--- config.mk ---
export PLATFORM = ihp-sg13g2
export DESIGN_NAME = prog_loader
export DESIGN_NICKNAME = d
export VERILOG_FILES = /design/src/rtl/beneater_pkg.sv /design/src/rtl/prog_loader_uart_rx.sv /design/src/rtl/prog_loader.sv
export SDC_FILE = /design/constraint.sdc
export NUM_CORES = 1
export LEC_CHECK = 0
export ABC_AREA = 1
export BUFFER_PORTS_ARGS = -buffer_cell sg13g2_buf_2
export CORE_MARGIN = 17
export CORE_UTILIZATION = 56
export CTS_BUF_LIST = sg13g2_buf_4
export DETAILED_ROUTE_END_ITERATION = 8
export PLACE_DENSITY = 0.76
export RECOVER_POWER = 100
export SETUP_SLACK_MARGIN = 0.05
export SYNTH_ARGS = -nofsm -noshare
export SYNTH_HDL_FRONTEND = slang
export SYNTH_SLANG_ARGS = --single-unit
--- constraint.sdc ---
create_clock -name clk -period 1.2 [get_ports clk]
set_clock_uncertainty 0.15 [all_clocks]
set_input_delay 0.06 -clock clk [delete_from_list [all_inputs] [get_ports clk]]
set_output_delay 0.06 -clock clk [all_outputs]
set_load 0.01 [all_outputs]
--- src/rtl/beneater_pkg.sv ---
// beneater_pkg: shared constants and types for the loader and RAM
package beneater_pkg;
  localparam int RAM_DEPTH = 16;
  localparam int RAM_AW = 4;
  typedef enum logic [2:0] {LD_IDLE, LD_RECV, LD_CHECK, LD_STREAM, LD_FIN} ld_state_t;
  typedef enum logic [1:0] {RX_IDLE, RX_START, RX_DATA, RX_STOP} rx_state_t;
  typedef logic [7:0] byte_t;
endpackage

--- src/rtl/prog_loader_uart_rx.sv ---
// uart_rx: 8N1 receiver with 2-flop synchronizer, mid-bit sampling and framing check
module uart_rx
  import beneater_pkg::*;
#(
  parameter int CLKS_PER_BIT = 1042
) (
  input  logic  clk,
  input  logic  rst,
  input  logic  rx,
  output logic  start_edge,
  output logic  busy,
  output logic  rx_valid,
  output byte_t rx_byte,
  output logic  frame_err
);
  localparam int TW = $clog2(CLKS_PER_BIT);
  localparam logic [TW-1:0] FULL = TW'(CLKS_PER_BIT - 1);
  localparam logic [TW-1:0] HALF = TW'(CLKS_PER_BIT / 2 - 1);
  logic s1_q, s2_q, prev_q;
  rx_state_t st_q, st_d;
  logic [TW-1:0] tmr_q, tmr_d;
  logic [2:0] bit_q, bit_d;
  byte_t sh_q, sh_d, byte_q, byte_d;
  logic vld_q, vld_d, fe_q, fe_d;
  assign start_edge = (st_q == RX_IDLE) && prev_q && !s2_q;
  assign busy = st_q != RX_IDLE;
  assign rx_valid = vld_q;
  assign rx_byte = byte_q;
  assign frame_err = fe_q;
  // bit timer and sampling state machine; falling edge (not level) arms a start
  always_comb begin
    st_d = st_q;
    tmr_d = tmr_q + 1'b1;
    bit_d = bit_q;
    sh_d = sh_q;
    byte_d = byte_q;
    vld_d = 1'b0;
    fe_d = 1'b0;
    case (st_q)
      RX_IDLE: begin
        tmr_d = '0;
        if (start_edge) st_d = RX_START;
      end
      RX_START: if (tmr_q == HALF) begin
        tmr_d = '0;
        bit_d = '0;
        st_d = s2_q ? RX_IDLE : RX_DATA;
      end
      RX_DATA: if (tmr_q == FULL) begin
        tmr_d = '0;
        sh_d = {s2_q, sh_q[7:1]};
        bit_d = bit_q + 3'd1;
        if (bit_q == 3'd7) st_d = RX_STOP;
      end
      RX_STOP: if (tmr_q == FULL) begin
        st_d = RX_IDLE;
        vld_d = s2_q;
        fe_d = !s2_q;
        byte_d = sh_q;
      end
      default: st_d = RX_IDLE;
    endcase
  end
  // synchronizer plus receiver state registers
  always_ff @(posedge clk) begin
    if (rst) begin
      s1_q <= 1'b1;
      s2_q <= 1'b1;
      prev_q <= 1'b1;
      st_q <= RX_IDLE;
      tmr_q <= '0;
      bit_q <= '0;
      sh_q <= '0;
      byte_q <= '0;
      vld_q <= 1'b0;
      fe_q <= 1'b0;
    end else begin
      s1_q <= rx;
      s2_q <= s1_q;
      prev_q <= s2_q;
      st_q <= st_d;
      tmr_q <= tmr_d;
      bit_q <= bit_d;
      sh_q <= sh_d;
      byte_q <= byte_d;
      vld_q <= vld_d;
      fe_q <= fe_d;
    end
  end
endmodule

--- src/rtl/prog_loader.sv ---
// prog_loader: UART image buffer that bursts 16 bytes into the RAM; PROG_LOADER_CHECKSUM_EN adds a 17th checksum byte
module prog_loader
  import beneater_pkg::*;
#(
  parameter int CLKS_PER_BIT = 1042
) (
  input  logic       clk,
  input  logic       rst,
  input  logic       rx,
  output logic       prog_mode,
  output logic [7:0] w_data,
  output logic       cpu_halt,
  output logic       done,
  output logic       err
);
  logic start_edge, busy, rx_valid, frame_err;
  byte_t rx_byte;
  ld_state_t state_q, state_d;
  logic [4:0] cnt_q, cnt_d, scnt_q, scnt_d;
  logic pm_q, pm_d, halt_q, halt_d, done_q, done_d, err_q, err_d, wr_en;
  byte_t wd_q, wd_d;
  byte_t mem_q [RAM_DEPTH];
`ifdef PROG_LOADER_CHECKSUM_EN
  byte_t sum_q, sum_d;
`endif
  uart_rx #(.CLKS_PER_BIT(CLKS_PER_BIT)) u_rx (
    .clk(clk), .rst(rst), .rx(rx), .start_edge(start_edge), .busy(busy),
    .rx_valid(rx_valid), .rx_byte(rx_byte), .frame_err(frame_err)
  );
  assign prog_mode = pm_q;
  assign w_data = wd_q;
  assign cpu_halt = halt_q;
  assign done = done_q;
  assign err = err_q;
  // loader FSM; outputs are computed one state ahead so they come straight from flops
  always_comb begin
    state_d = state_q;
    cnt_d = cnt_q;
    scnt_d = scnt_q;
    pm_d = 1'b0;
    wd_d = 8'h00;
    halt_d = halt_q;
    done_d = 1'b0;
    err_d = err_q;
    wr_en = 1'b0;
`ifdef PROG_LOADER_CHECKSUM_EN
    sum_d = sum_q;
`endif
    case (state_q)
      LD_IDLE: begin
        cnt_d = '0;
        halt_d = start_edge | (halt_q & busy);
        if (rx_valid) begin
          wr_en = 1'b1;
          cnt_d = 5'd1;
          err_d = 1'b0;
          halt_d = 1'b1;
          state_d = LD_RECV;
`ifdef PROG_LOADER_CHECKSUM_EN
          sum_d = rx_byte;
`endif
        end
      end
      LD_RECV: if (rx_valid) begin
        cnt_d = cnt_q + 5'd1;
`ifdef PROG_LOADER_CHECKSUM_EN
        if (cnt_q == 5'(RAM_DEPTH)) begin
          sum_d = sum_q - rx_byte;
          state_d = LD_CHECK;
        end else begin
          wr_en = 1'b1;
          sum_d = sum_q + rx_byte;
        end
`else
        wr_en = 1'b1;
        if (cnt_q == 5'(RAM_DEPTH - 1)) begin
          state_d = LD_STREAM;
          scnt_d = '0;
          pm_d = 1'b1;
        end
`endif
      end
      LD_CHECK: begin
`ifdef PROG_LOADER_CHECKSUM_EN
        if (sum_q == 8'h00) begin
          state_d = LD_STREAM;
          scnt_d = '0;
          pm_d = 1'b1;
        end else begin
          err_d = 1'b1;
          halt_d = 1'b0;
          cnt_d = '0;
          state_d = LD_IDLE;
        end
`else
        state_d = LD_IDLE;
`endif
      end
      LD_STREAM: if (scnt_q == 5'(RAM_DEPTH)) begin
        state_d = LD_FIN;
        done_d = 1'b1;
        halt_d = 1'b0;
        scnt_d = '0;
        cnt_d = '0;
      end else begin
        pm_d = 1'b1;
        wd_d = mem_q[scnt_q[RAM_AW-1:0]];
        scnt_d = scnt_q + 5'd1;
      end
      LD_FIN: state_d = LD_IDLE;
      default: state_d = LD_IDLE;
    endcase
    if (frame_err || (rx_valid && (state_q inside {LD_CHECK, LD_STREAM, LD_FIN}))) begin
      state_d = LD_IDLE;
      err_d = 1'b1;
      cnt_d = '0;
      scnt_d = '0;
      halt_d = 1'b0;
      pm_d = 1'b0;
      wd_d = 8'h00;
      done_d = 1'b0;
      wr_en = 1'b0;
    end
  end
  // image buffer; contents are irrelevant until fully received
  always_ff @(posedge clk) begin
    if (wr_en) mem_q[cnt_q[RAM_AW-1:0]] <= rx_byte;
  end
  // FSM state and registered outputs
  always_ff @(posedge clk) begin
    if (rst) begin
      state_q <= LD_IDLE;
      cnt_q <= '0;
      scnt_q <= '0;
      pm_q <= 1'b0;
      wd_q <= 8'h00;
      halt_q <= 1'b0;
      done_q <= 1'b0;
      err_q <= 1'b0;
`ifdef PROG_LOADER_CHECKSUM_EN
      sum_q <= 8'h00;
`endif
    end else begin
      state_q <= state_d;
      cnt_q <= cnt_d;
      scnt_q <= scnt_d;
      pm_q <= pm_d;
      wd_q <= wd_d;
      halt_q <= halt_d;
      done_q <= done_d;
      err_q <= err_d;
`ifdef PROG_LOADER_CHECKSUM_EN
      sum_q <= sum_d;
`endif
    end
  end
endmodule

==> out/results.txt, run 1 <==
CP max FO - 4
RSZ-0062 raised after global routing - yes
Critical path arrival - 1480 ps
Area of the multi-input gates - 0.005917 mm2
Ys flop type - dfrbpq_1
GRT Total Usage - 0.09858
Filler cells - 1077
Number of library cell types mapped by synthesis - 33
Violated checks - fanout limit, setup timing
Largest stage delay on the critical path - 210 ps
Core box area - 0.02723 mm2
Antenna-violating nets left - 0
Commonest non-fill, non-tap cell in the layout - tiehi
Slew Limit Fails - 0
Static leakage - 529.2 nW
Buf+Inv Stages, Crit Path - 2
DR vias - 7946
Most frequent cells in the layout - tiehi, dfrbpq_1, nand2_1, o21ai_1, buf_1
Tap Count - 0
WS Path Type - reg -> reg
WL/cell - 23.44 um
Required time of the critical path - 1320 ps
Clock-pin slew of the registers on the worst-case setup and hold paths - 50 ps
Root Buffer - buf_4
Final setup vio count - 144
Largest cells by area after synthesis - dfrbpq_1, nand2_1, o21ai_1, nand3_1, a21oi_1
Syn-to-layout area delta - 33.81%
Htree depth - 5
Delay-heaviest family, CP - simple AND/OR/NAND/NOR gates
Critical path cell sequence - buf_8 -> nand2_2 -> nor3_2 -> nand4_1 -> nor3_2 -> buf_1 -> nor2_1 -> nor3_1
First-pass GRT wire length - 47620 um
Final setup TNS - -6470 ps
Hold_sp - u_rx.s1_q
Crit-path slowest cell - dfrbpq_2
Initial antenna violation count - 0
Class of the worst hold path - reg -> reg
Setup ws final - -155.5 ps
Routed wire length - 32610 um
Via density - 5.712
Register area - 0.009335 mm2
Max-fanout violation count - 1
#FFs+latches synth - 190
Die Y - 202.2 um
CP Launch Type - register
Share of cells above drive strength 1 - 0.2315
Worst-margin pin slew - 272.9 ps
Gr ovfl total - 0
Seq/Total Area, Yosys - 0.5875
Die area - 0.04088 mm2
Largest net degree at the start of global routing - 17
HPWL after DPL - 21990 um
Syn Area/Cell - 16.47 um2
Num CTS Buffers - 49
DRT Pass-1 Iters - 5
Metal3 Routed Length - 12780 um
CTS tree - done
Fin nets - 1393
Starting Density - 0.5819
Final period util - 1.130
Final Critical Period - 1356 ps
Yosys warns - 1
Critical Path Sink Type - register
Metal2 WL - 17930 um
Synthesized cell area - 0.01584 mm2
Fmax achieved - 0.7377 GHz
Clock net sink count - 190
DP Worst Slack - -109.5 ps
Post-route DRC - 0
Vias in the first global route - 7569
Number of DRC markers in iteration 0 - 571
Synth area leader - dfrbpq_1
Diodes inserted - 0
RePlAce Congestion - 0.4680
Die W - 202.2 um
RR Startpoint - u_rx.tmr_q[1]
Status - finished with violations
Placement Rows - 43
Later-pin clock latency in the skew report - 410 ps
Total power density per cell area - 567.3 mW/mm2
Top-area cell type share of the netlist area - 0.5875
Slew HR - 0.8912
Gate Count Post-Synth - 962
Ports - 15
Metal4 WL post-DR - 1870 um
CP dominant cell by count - nor3_2
Final hold vios - 0
VDD IR-drop max - 0.008028 V
CP startpoint - u_rx.tmr_q[1]
Clock Tree Buf Depth - 3
Total power - 12.03 mW
Port bufs - 14
MaxCap Viol Count - 0
==> sequential cells by signal, indices dropped and copies added, names as in the netlist, 2 cells and up <==
name          count
mem_q           128
u_rx.tmr_q       11
u_rx.rx_byte      8
u_rx.sh_q         8
w_data            8
cnt_q             5
scnt_q            5
state_q           3
u_rx.bit_q        3
u_rx.st_q         2
==> path summary, 6_finish.rpt <==
kind / to / slack [ps] / depth (start not counted)
hold reg to reg: u_rx.s2_q / 130 / 1
setup reg to reg: u_rx.tmr_q[9] / -160 / 8
hold / removal: u_rx.s2_q / 130 / 1
setup / recovery: u_rx.tmr_q[9] / -160 / 8
==> layer usage <==
metal / up-vias / track usage / part of all wire
Metal5: - / 0 / 0.0011
Metal4: 4 / 0.002050 / 0.057
Metal3: 342 / 0.1461 / 0.39
Metal2: 3532 / 0.2596 / 0.55
Metal1: 4068 / - / -
==> worst register-to-register path: stages, from the launching register on <==
cell and delay [ps]:
dfrbpq_2 210, buf_8 80, nand2_2 50, nor3_2 120, nand4_1 190, nor3_2 210
buf_1 120, nor2_1 30, nor3_1 70
==> layout make-up <==
cell class	count	area share
Timing Repair Buffer	259	0.1619
Clock buffer	49	0.03355
Sequential cell	190	0.4403
Clock inverter	3	0.0007703
Multi-Input combinational cell	637	0.2791
Tie cell	190	0.06505
Inverter	63	0.01926
==> cell families after synthesis <==
family / count (synthesis) / synth area share
DFF: 190 / 0.5875
other: 1 / 0.0004581
xor gates and xnor gates: 1 / 0.0009163
AOI/OAI and AO/OA: 246 / 0.1482
and+or+nand+nor: 390 / 0.1989
buffers and inverters: 134 / 0.06391
==> power by group <==
group          internal (mW)  total (mW)  switching [mW]
Sequential              8.58        8.61          0.0307
Combinational          0.134       0.407           0.273
Clock                   1.50        3.01            1.50
Total                   10.2        12.0            1.81
==> through the flow <==
| step | cell area, um2 | instances | util | hold slack (ps) |
|---|---|---|---|---|
| CTS | 19950 | 1351 | 0.7325 | 70.19 |
| finish | 21200 | 1391 | 0.7786 | 130.5 |
| global placement | 18570 | 1270 | 0.6819 | 70.68 |
| floorplan | 17350 | 1151 | - | 6.751 |
| global route | 21200 | 1391 | 0.7786 | 150.9 |
| detailed placement | 18570 | 1270 | 0.6819 | 74.45 |
==> Yosys cell counts, types with 2 or more instances <==
| master | n |
|---|---|
| inv_1 | 56 |
| buf_2 | 13 |
| nor2b_1 | 7 |
| buf_4 | 9 |
| nand2_2 | 5 |
| nor2_1 | 60 |
| a21oi_2 | 2 |
| buf_1 | 46 |
| nand2b_1 | 3 |
| nor4_1 | 2 |
| o21ai_1 | 148 |
| dfrbpq_1 | 190 |
| a221oi_1 | 6 |
| a22oi_1 | 39 |
| nor2_2 | 5 |
| inv_2 | 6 |
| nand4_1 | 7 |
| a21oi_1 | 50 |
| nor3_1 | 22 |
| nor3_2 | 4 |
| nand2_1 | 204 |
| nand3_1 | 65 |
| buf_8 | 3 |
==> what timing repair did <==
action	CTS	global route
hold buffers	3	0
endpoints found under the setup margin	172	185
hold endpoints to repair	45	0
setup buffers	29	44
resized for setup	79	159
pin swaps	26	65
Note: power is estimated with default switching activity, not from simulation.
==> run 2, diff against run 1 <==
--- a/config.mk
+++ b/config.mk
@@ -13,3 +13,3 @@
 export DETAILED_ROUTE_END_ITERATION = 8
-export PLACE_DENSITY = 0.76
+export PLACE_DENSITY = 0.83
 export RECOVER_POWER = 100
--- a/constraint.sdc
+++ b/constraint.sdc
@@ -4,2 +4,2 @@
 set_output_delay 0.06 -clock clk [all_outputs]
-set_load 0.01 [all_outputs]
+set_load 0.1 [all_outputs]
==> run 2 against run 1 <==
Effect of this change: the flow still finishes with violations (fanout limit, setup timing); via count increased by 6.2%; combinational power about the same; global-route usage grew 0.65 points; worst setup slack lost 58 ps; fmax down 4.1%; first-iteration DRC count up 39%; register-to-register slack worse by 60 ps; cell area increased by 0.24%; die area stayed put; flip-flop and latch count did not move; largest cell class unchanged.
==> out/results.txt, run 2 (same netlist as run 1, synthesis figures left out) <==
Slew Limit Fails - 0 (unchanged)
Class of the worst hold path - in -> reg (was reg -> reg)
Antenna-violating nets left - 0 (unchanged)
Core box area - 0.02723 mm2 (unchanged)
Critical path cell sequence - buf_1 -> nor2_1 -> nand3_1 -> buf_2 -> o21ai_1 (was buf_8 -> nand2_2 -> nor3_2 -> nand4_1 -> nor3_2 -> buf_1 -> nor2_1 -> nor3_1)
Htree depth - 5 (unchanged)
Share of cells above drive strength 1 - 0.2273 (was 0.2315)
Routed wire length - 36730 um (was 32610 um)
Post-route DRC - 0 (unchanged)
Die W - 202.2 um (unchanged)
Status - finished with violations (unchanged)
Syn-to-layout area delta - 34.13% (was 33.81%)
Worst-margin pin slew - 281.8 ps (was 272.9 ps)
Root Buffer - buf_4 (unchanged)
DRT Pass-1 Iters - 5 (unchanged)
VDD IR-drop max - 0.007780 V (was 0.008028 V)
Fin nets - 1392 (was 1393)
Final setup TNS - -10690 ps (was -6470 ps)
Final period util - 1.178 (was 1.130)
Sequential Power Share - 0.713 (was 0.716)
MaxCap Viol Count - 0 (unchanged)
DR vias - 8437 (was 7946)
Largest stage delay on the critical path - 230 ps (was 210 ps)
CP max FO - 6 (was 4)
Clock-pin slew of the registers on the worst-case setup and hold paths - 60 ps (was 50 ps)
Fin Hold WS - 59.05 ps (was 130.5 ps)
Setup ws final - -213.7 ps (was -155.5 ps)
Most frequent cells in the layout - tiehi, dfrbpq_1, nand2_1, o21ai_1, buf_1 (unchanged)
Later-pin clock latency in the skew report - 420 ps (was 410 ps)
Largest net degree at the start of global routing - 17 (unchanged)
Final Non-Filler Cells - 1390 (was 1391)
Clock Tree Buf Depth - 3 (unchanged)
Required time of the critical path - 1300 ps (was 1320 ps)
Via density - 6.070 (was 5.712)
Max-fanout violation count - 1 (unchanged)
Critical path arrival - 1510 ps (was 1480 ps)
Critical Path Sink Type - register (unchanged)
Starting Density - 0.5819 (unchanged)
Delay-heaviest family, CP - simple AND/OR/NAND/NOR gates (unchanged)
Diodes inserted - 0 (unchanged)
Slew HR - 0.8876 (was 0.8912)
Clock share of power - 0.253 (was 0.250)
Pint - 10.21 mW (was 10.22 mW)
Final setup vio count - 163 (was 144)
Final Critical Period - 1414 ps (was 1356 ps)
WL/cell - 26.43 um (was 23.44 um)
Switching share of power - 0.1554 (was 0.1503)
Die Y - 202.2 um (unchanged)
Tap Count - 0 (unchanged)
Fmax achieved - 0.7074 GHz (was 0.7377 GHz)
Port bufs - 14 (unchanged)
CP Launch Type - register (unchanged)
Clock net sink count - 190 (unchanged)
Commonest non-fill, non-tap cell in the layout - tiehi (unchanged)
Filler cells - 947 (was 1077)
Number of DRC markers in iteration 0 - 792 (was 571)
First-pass GRT wire length - 50820 um (was 47620 um)
Total power density per cell area - 568.7 mW/mm2 (was 567.3 mW/mm2)
Crit-path slowest cell - nand3_1 (was dfrbpq_2)
Final hold vios - 0 (unchanged)
WS Path Type - reg -> reg (unchanged)
Violated checks - fanout limit, setup timing (unchanged)
Max reg flops - 128 (unchanged)
Ports - 15 (unchanged)
CTS tree - done (unchanged)
HPWL after DPL - 22710 um (was 21990 um)
Logic pwr share - 0.034 (about the same)
RSZ-0062 raised after global routing - yes (unchanged)
Net load switching power - 1.878 mW (was 1.807 mW)
Gr ovfl total - 0 (unchanged)
GRT Total Usage - 0.1051 (was 0.09858)
RePlAce Congestion - 0.4642 (was 0.4680)
Die area - 0.04088 mm2 (unchanged)
Num CTS Buffers - 49 (unchanged)
Buf+Inv Stages, Crit Path - 2 (unchanged)
Dpl cells - 1268 (was 1270)
Total power - 12.08 mW (was 12.03 mW)
Placement Rows - 43 (unchanged)
Initial antenna violation count - 0 (unchanged)
Static leakage - 555.4 nW (was 529.2 nW)
Vias in the first global route - 7767 (was 7569)
[run 2: path summary, 6_finish.rpt]
| path | slack, ps | to | cells past startpoint | start |
|---|---|---|---|---|
| worst max-delay path | -210 | mem_q[4][3] | 5 | cnt_q[3] |
| worst min-delay path | 60 | u_rx.tmr_q[1] | 3 | rst |
| worst min register to register | 130 | u_rx.s2_q | 1 | u_rx.s1_q |
| worst max register to register | -210 | mem_q[4][3] | 5 | cnt_q[3] |
[run 2: power groups by stage]
stage	clock network (mW)	logic [mW]	registers [mW]
final	3.06	0.409	8.62
after global placement	0	0.303	8.72
after detailed placement	0	0.309	8.72
after floorplan	0	0.232	8.72
after global routing	3.32	0.448	8.61
after CTS	3.00	0.336	8.61
[run 2: routing by layer]
metal / track usage / routed length (um)
Metal4: 0.007013 / 4429
Metal3: 0.1520 / 13940
Metal2: 0.2768 / 18280
Metal5: 0 / 88
[run 2: worst min-delay path, cell delays in order]
cell           delay [ps]
dlygate4sd3_1         350
buf_2                 120
nor4_1                 60
[run 2: final cells by class]
cell class | count | area (um2) | share of cell area
tie cells | 190 | 1379 | 0.06489
repair buffers | 258 | 3520 | 0.1656
flip-flops and latches | 190 | 9328 | 0.4390
clock buffers | 49 | 711.2 | 0.03347
multi-input cells | 637 | 5893 | 0.2773
inverters | 63 | 402.8 | 0.01895
clock inverters | 3 | 16.33 | 0.0007684
[run 2: repair_timing]
action | CTS | global route
setup endpoints to repair | 169 | 186
hold buffers | 3 | 0
setup buffers | 54 | 37
pin swaps | 54 | 60
endpoints found under the hold margin | 40 | 0
gates resized for setup | 135 | 101
[run 2: stage by stage]
| stage | instance area [um2] | util | setup slack (ps) |
|---|---|---|---|
| after floorplan | 17350 | - | -66.50 |
| after global placement | 18600 | 0.6832 | -165.4 |
| after detailed placement | 18600 | 0.6832 | -189.8 |
| after CTS | 20450 | 0.7511 | -101.4 |
| after global routing | 21250 | 0.7804 | -261.7 |
| final | 21250 | 0.7804 | -213.7 |
==> run 3, diff against run 2 <==
CORE_MARGIN = 24   (was 17)
==> run 3 against run 2 <==
Effect of this change: the run still ends with fanout limit, setup timing unresolved; combinational power rose by 12%; sequential share of layout area fell by 0.74 points; wire length rose by 3.5%; register-to-register slack improved by 30 ps; sequential power barely moved; fmax rose by 2.0%; critical path type unchanged; highest routed layer unchanged.
==> out/results.txt, run 3 (same netlist as run 1, synthesis figures left out) <==
Final Non-Filler Cells - 1395 (was 1390)
Htree depth - 5 (unchanged)
Final hold vios - 0 (unchanged)
Dpl cells - 1275 (was 1268)
Most frequent cells in the layout - tiehi, dfrbpq_1, nand2_1, o21ai_1, buf_1 (unchanged)
Static leakage - 539.5 nW (was 555.4 nW)
Share of cells above drive strength 1 - 0.2774 (was 0.2273)
Pint - 10.22 mW (was 10.21 mW)
Metal2 WL - 20250 um (was 18280 um)
Final period util - 1.154 (was 1.178)
WL/cell - 27.24 um (was 26.43 um)
DRT Pass-1 Iters - 4 (was 5)
Switching share of power - 0.1582 (was 0.1554)
VDD IR-drop max - 0.008926 V (was 0.007780 V)
Port bufs - 14 (unchanged)
First-pass GRT wire length - 51950 um (was 50820 um)
RePlAce Congestion - 0.4725 (was 0.4642)
RSZ-0062 raised after global routing - yes (unchanged)
Post-route DRC - 0 (unchanged)
Required time of the critical path - 1320 ps (was 1300 ps)
CP startpoint - u_rx.tmr_q[0] (was cnt_q[3])
Hold_sp - u_rx.s1_q (was rst)
Total power - 12.15 mW (was 12.08 mW)
Setup ws final - -185.4 ps (was -213.7 ps)
Via density - 6.268 (was 6.070)
Clock share of power - 0.253 (about the same)
Die W - 216.2 um (was 202.2 um)
MaxCap Viol Count - 0 (unchanged)
Critical path cell sequence - nand4_1 -> nor2_2 -> buf_1 -> nand3_1 -> buf_1 -> buf_8 -> nor2_2 -> nor3_1 (was buf_1 -> nor2_1 -> nand3_1 -> buf_2 -> o21ai_1)
Syn-to-layout area delta - 36.52% (was 34.13%)
Slew Limit Fails - 0 (unchanged)
Max reg flops - 128 (unchanged)
Net load switching power - 1.921 mW (was 1.878 mW)
Clock-pin slew of the registers on the worst-case setup and hold paths - 50 ps (was 60 ps)
Num CTS Buffers - 49 (unchanged)
Commonest non-fill, non-tap cell in the layout - tiehi (unchanged)
Metal3 Routed Length - 13930 um (was 13940 um)
Die Y - 216.2 um (was 202.2 um)
Final setup TNS - -15020 ps (was -10690 ps)
Logic pwr share - 0.038 (was 0.034)
Critical Path Sink Type - register (unchanged)
Root Buffer - buf_4 (unchanged)
Placement Rows - 43 (unchanged)
Status - finished with violations (unchanged)
Core box area - 0.02731 mm2 (was 0.02723 mm2)
Gr ovfl total - 0 (unchanged)
GRT Total Usage - 0.09234 (was 0.1051)
Tap Count - 0 (unchanged)
Metal4 WL post-DR - 3739 um (was 4429 um)
Total power density per cell area - 561.5 mW/mm2 (was 568.7 mW/mm2)
Largest stage delay on the critical path - 220 ps (was 230 ps)
Final setup vio count - 179 (was 163)
Starting Density - 0.5802 (was 0.5819)
Crit-path slowest cell - dfrbpq_2 (was nand3_1)
CTS tree - done (unchanged)
Antenna-violating nets left - 0 (unchanged)
Max-fanout violation count - 1 (unchanged)
CP Launch Type - register (unchanged)
Die area - 0.04674 mm2 (was 0.04088 mm2)
Number of DRC markers in iteration 0 - 763 (was 792)
CP max FO - 8 (was 6)
Clock net sink count - 190 (unchanged)
Critical path arrival - 1510 ps (about the same)
Violated checks - fanout limit, setup timing (unchanged)
Largest net degree at the start of global routing - 17 (unchanged)
WS Path Type - reg -> reg (unchanged)
Clock Tree Buf Depth - 3 (unchanged)
Later-pin clock latency in the skew report - 400 ps (was 420 ps)
Diodes inserted - 0 (unchanged)
HPWL after DPL - 22670 um (was 22710 um)
Fmax achieved - 0.7218 GHz (was 0.7074 GHz)
Final Critical Period - 1385 ps (was 1414 ps)
RR Startpoint - u_rx.tmr_q[0] (was cnt_q[3])
Initial antenna violation count - 0 (unchanged)
Routed wire length - 38000 um (was 36730 um)
Vias in the first global route - 7881 (was 7767)
Fin Hold WS - 114.7 ps (was 59.05 ps)
Sequential Power Share - 0.710 (was 0.713)
Worst-margin pin slew - 247.4 ps (was 281.8 ps)
Slew HR - 0.9013 (was 0.8876)
Fin nets - 1397 (was 1392)
Class of the worst hold path - reg -> reg (was in -> reg)
DR vias - 8744 (was 8437)
Ports - 15 (unchanged)
## run 3: cell count changes in the layout (fill, tap and decap cells not counted), moves of 4 or more
cell      change
buf_1        -18
buf_4         -4
dfrbpq_1      -4
nor3_1        -6
buf_2        +22
nand2_2      +20
nor2_1        -9
nor2_2        +9
dfrbpq_2      +4
nand2_1      -20
nor3_2        +6
## run 3: final cells by class
type	instances	area (um2)
sequential	190	9335
multi-input combinational	637	6066
fill	940	5677
timing repair buffer	263	3714
tie	190	1379
clock buffer	49	711.2
inverter	63	408.2
clock inverter	3	16.33
## run 3: power by group through the flow
stage                     logic, mW  clock network, mW  registers [mW]
after CTS                     0.364               3.00            8.61
final                         0.459               3.07            8.62
after global routing          0.495               3.29            8.61
after detailed placement      0.313                  0            8.72
after floorplan               0.232                  0            8.72
after global placement        0.302                  0            8.72
## run 3: per-layer routing
| layer | vias to the layer above | GRT usage | part of all wire |
|---|---|---|---|
| Metal1 | 4077 | - | - |
| Metal2 | 4084 | 0.2524 | 0.53 |
| Metal3 | 574 | 0.1269 | 0.37 |
| Metal4 | 9 | 0.004337 | 0.098 |
| Metal5 | - | 0 | 0.0023 |
## run 3: worst paths after layout
kind / endpoint / slack, ps / cells past startpoint
setup / recovery: u_rx.sh_q[7] / -190 / 8
hold / removal: u_rx.s2_q / 110 / 1
setup reg to reg: u_rx.sh_q[7] / -190 / 8
hold reg to reg: u_rx.s2_q / 110 / 1
## run 3: per-stage QoR
step | utilization | cell area (um2) | setup WS (ps)
5_1_grt | 0.7921 | 21630 | -267.5
4_1_cts | 0.7603 | 20760 | -63.05
2_1_floorplan | - | 17350 | -66.50
3_3_place_gp | 0.6870 | 18760 | -87.25
6_report | 0.7921 | 21630 | -185.4
3_5_place_dp | 0.6870 | 18760 | -122.9
## run 3: worst max-delay path: cells and delay by family (launching register included)
family,cells,cell delay (ps)
buffers and inverters,3,320
flip-flops,1,220
AND/OR/NAND/NOR,5,570
## run 3: what timing repair did
| action | in CTS | in global routing |
|---|---|---|
| setup endpoints to repair | 170 | 189 |
| pin swaps | 35 | 49 |
| endpoints found under the hold margin | 40 | 0 |
| resized for setup | 144 | 137 |
| hold buffers | 3 | 0 |
| setup buffers | 57 | 23 |
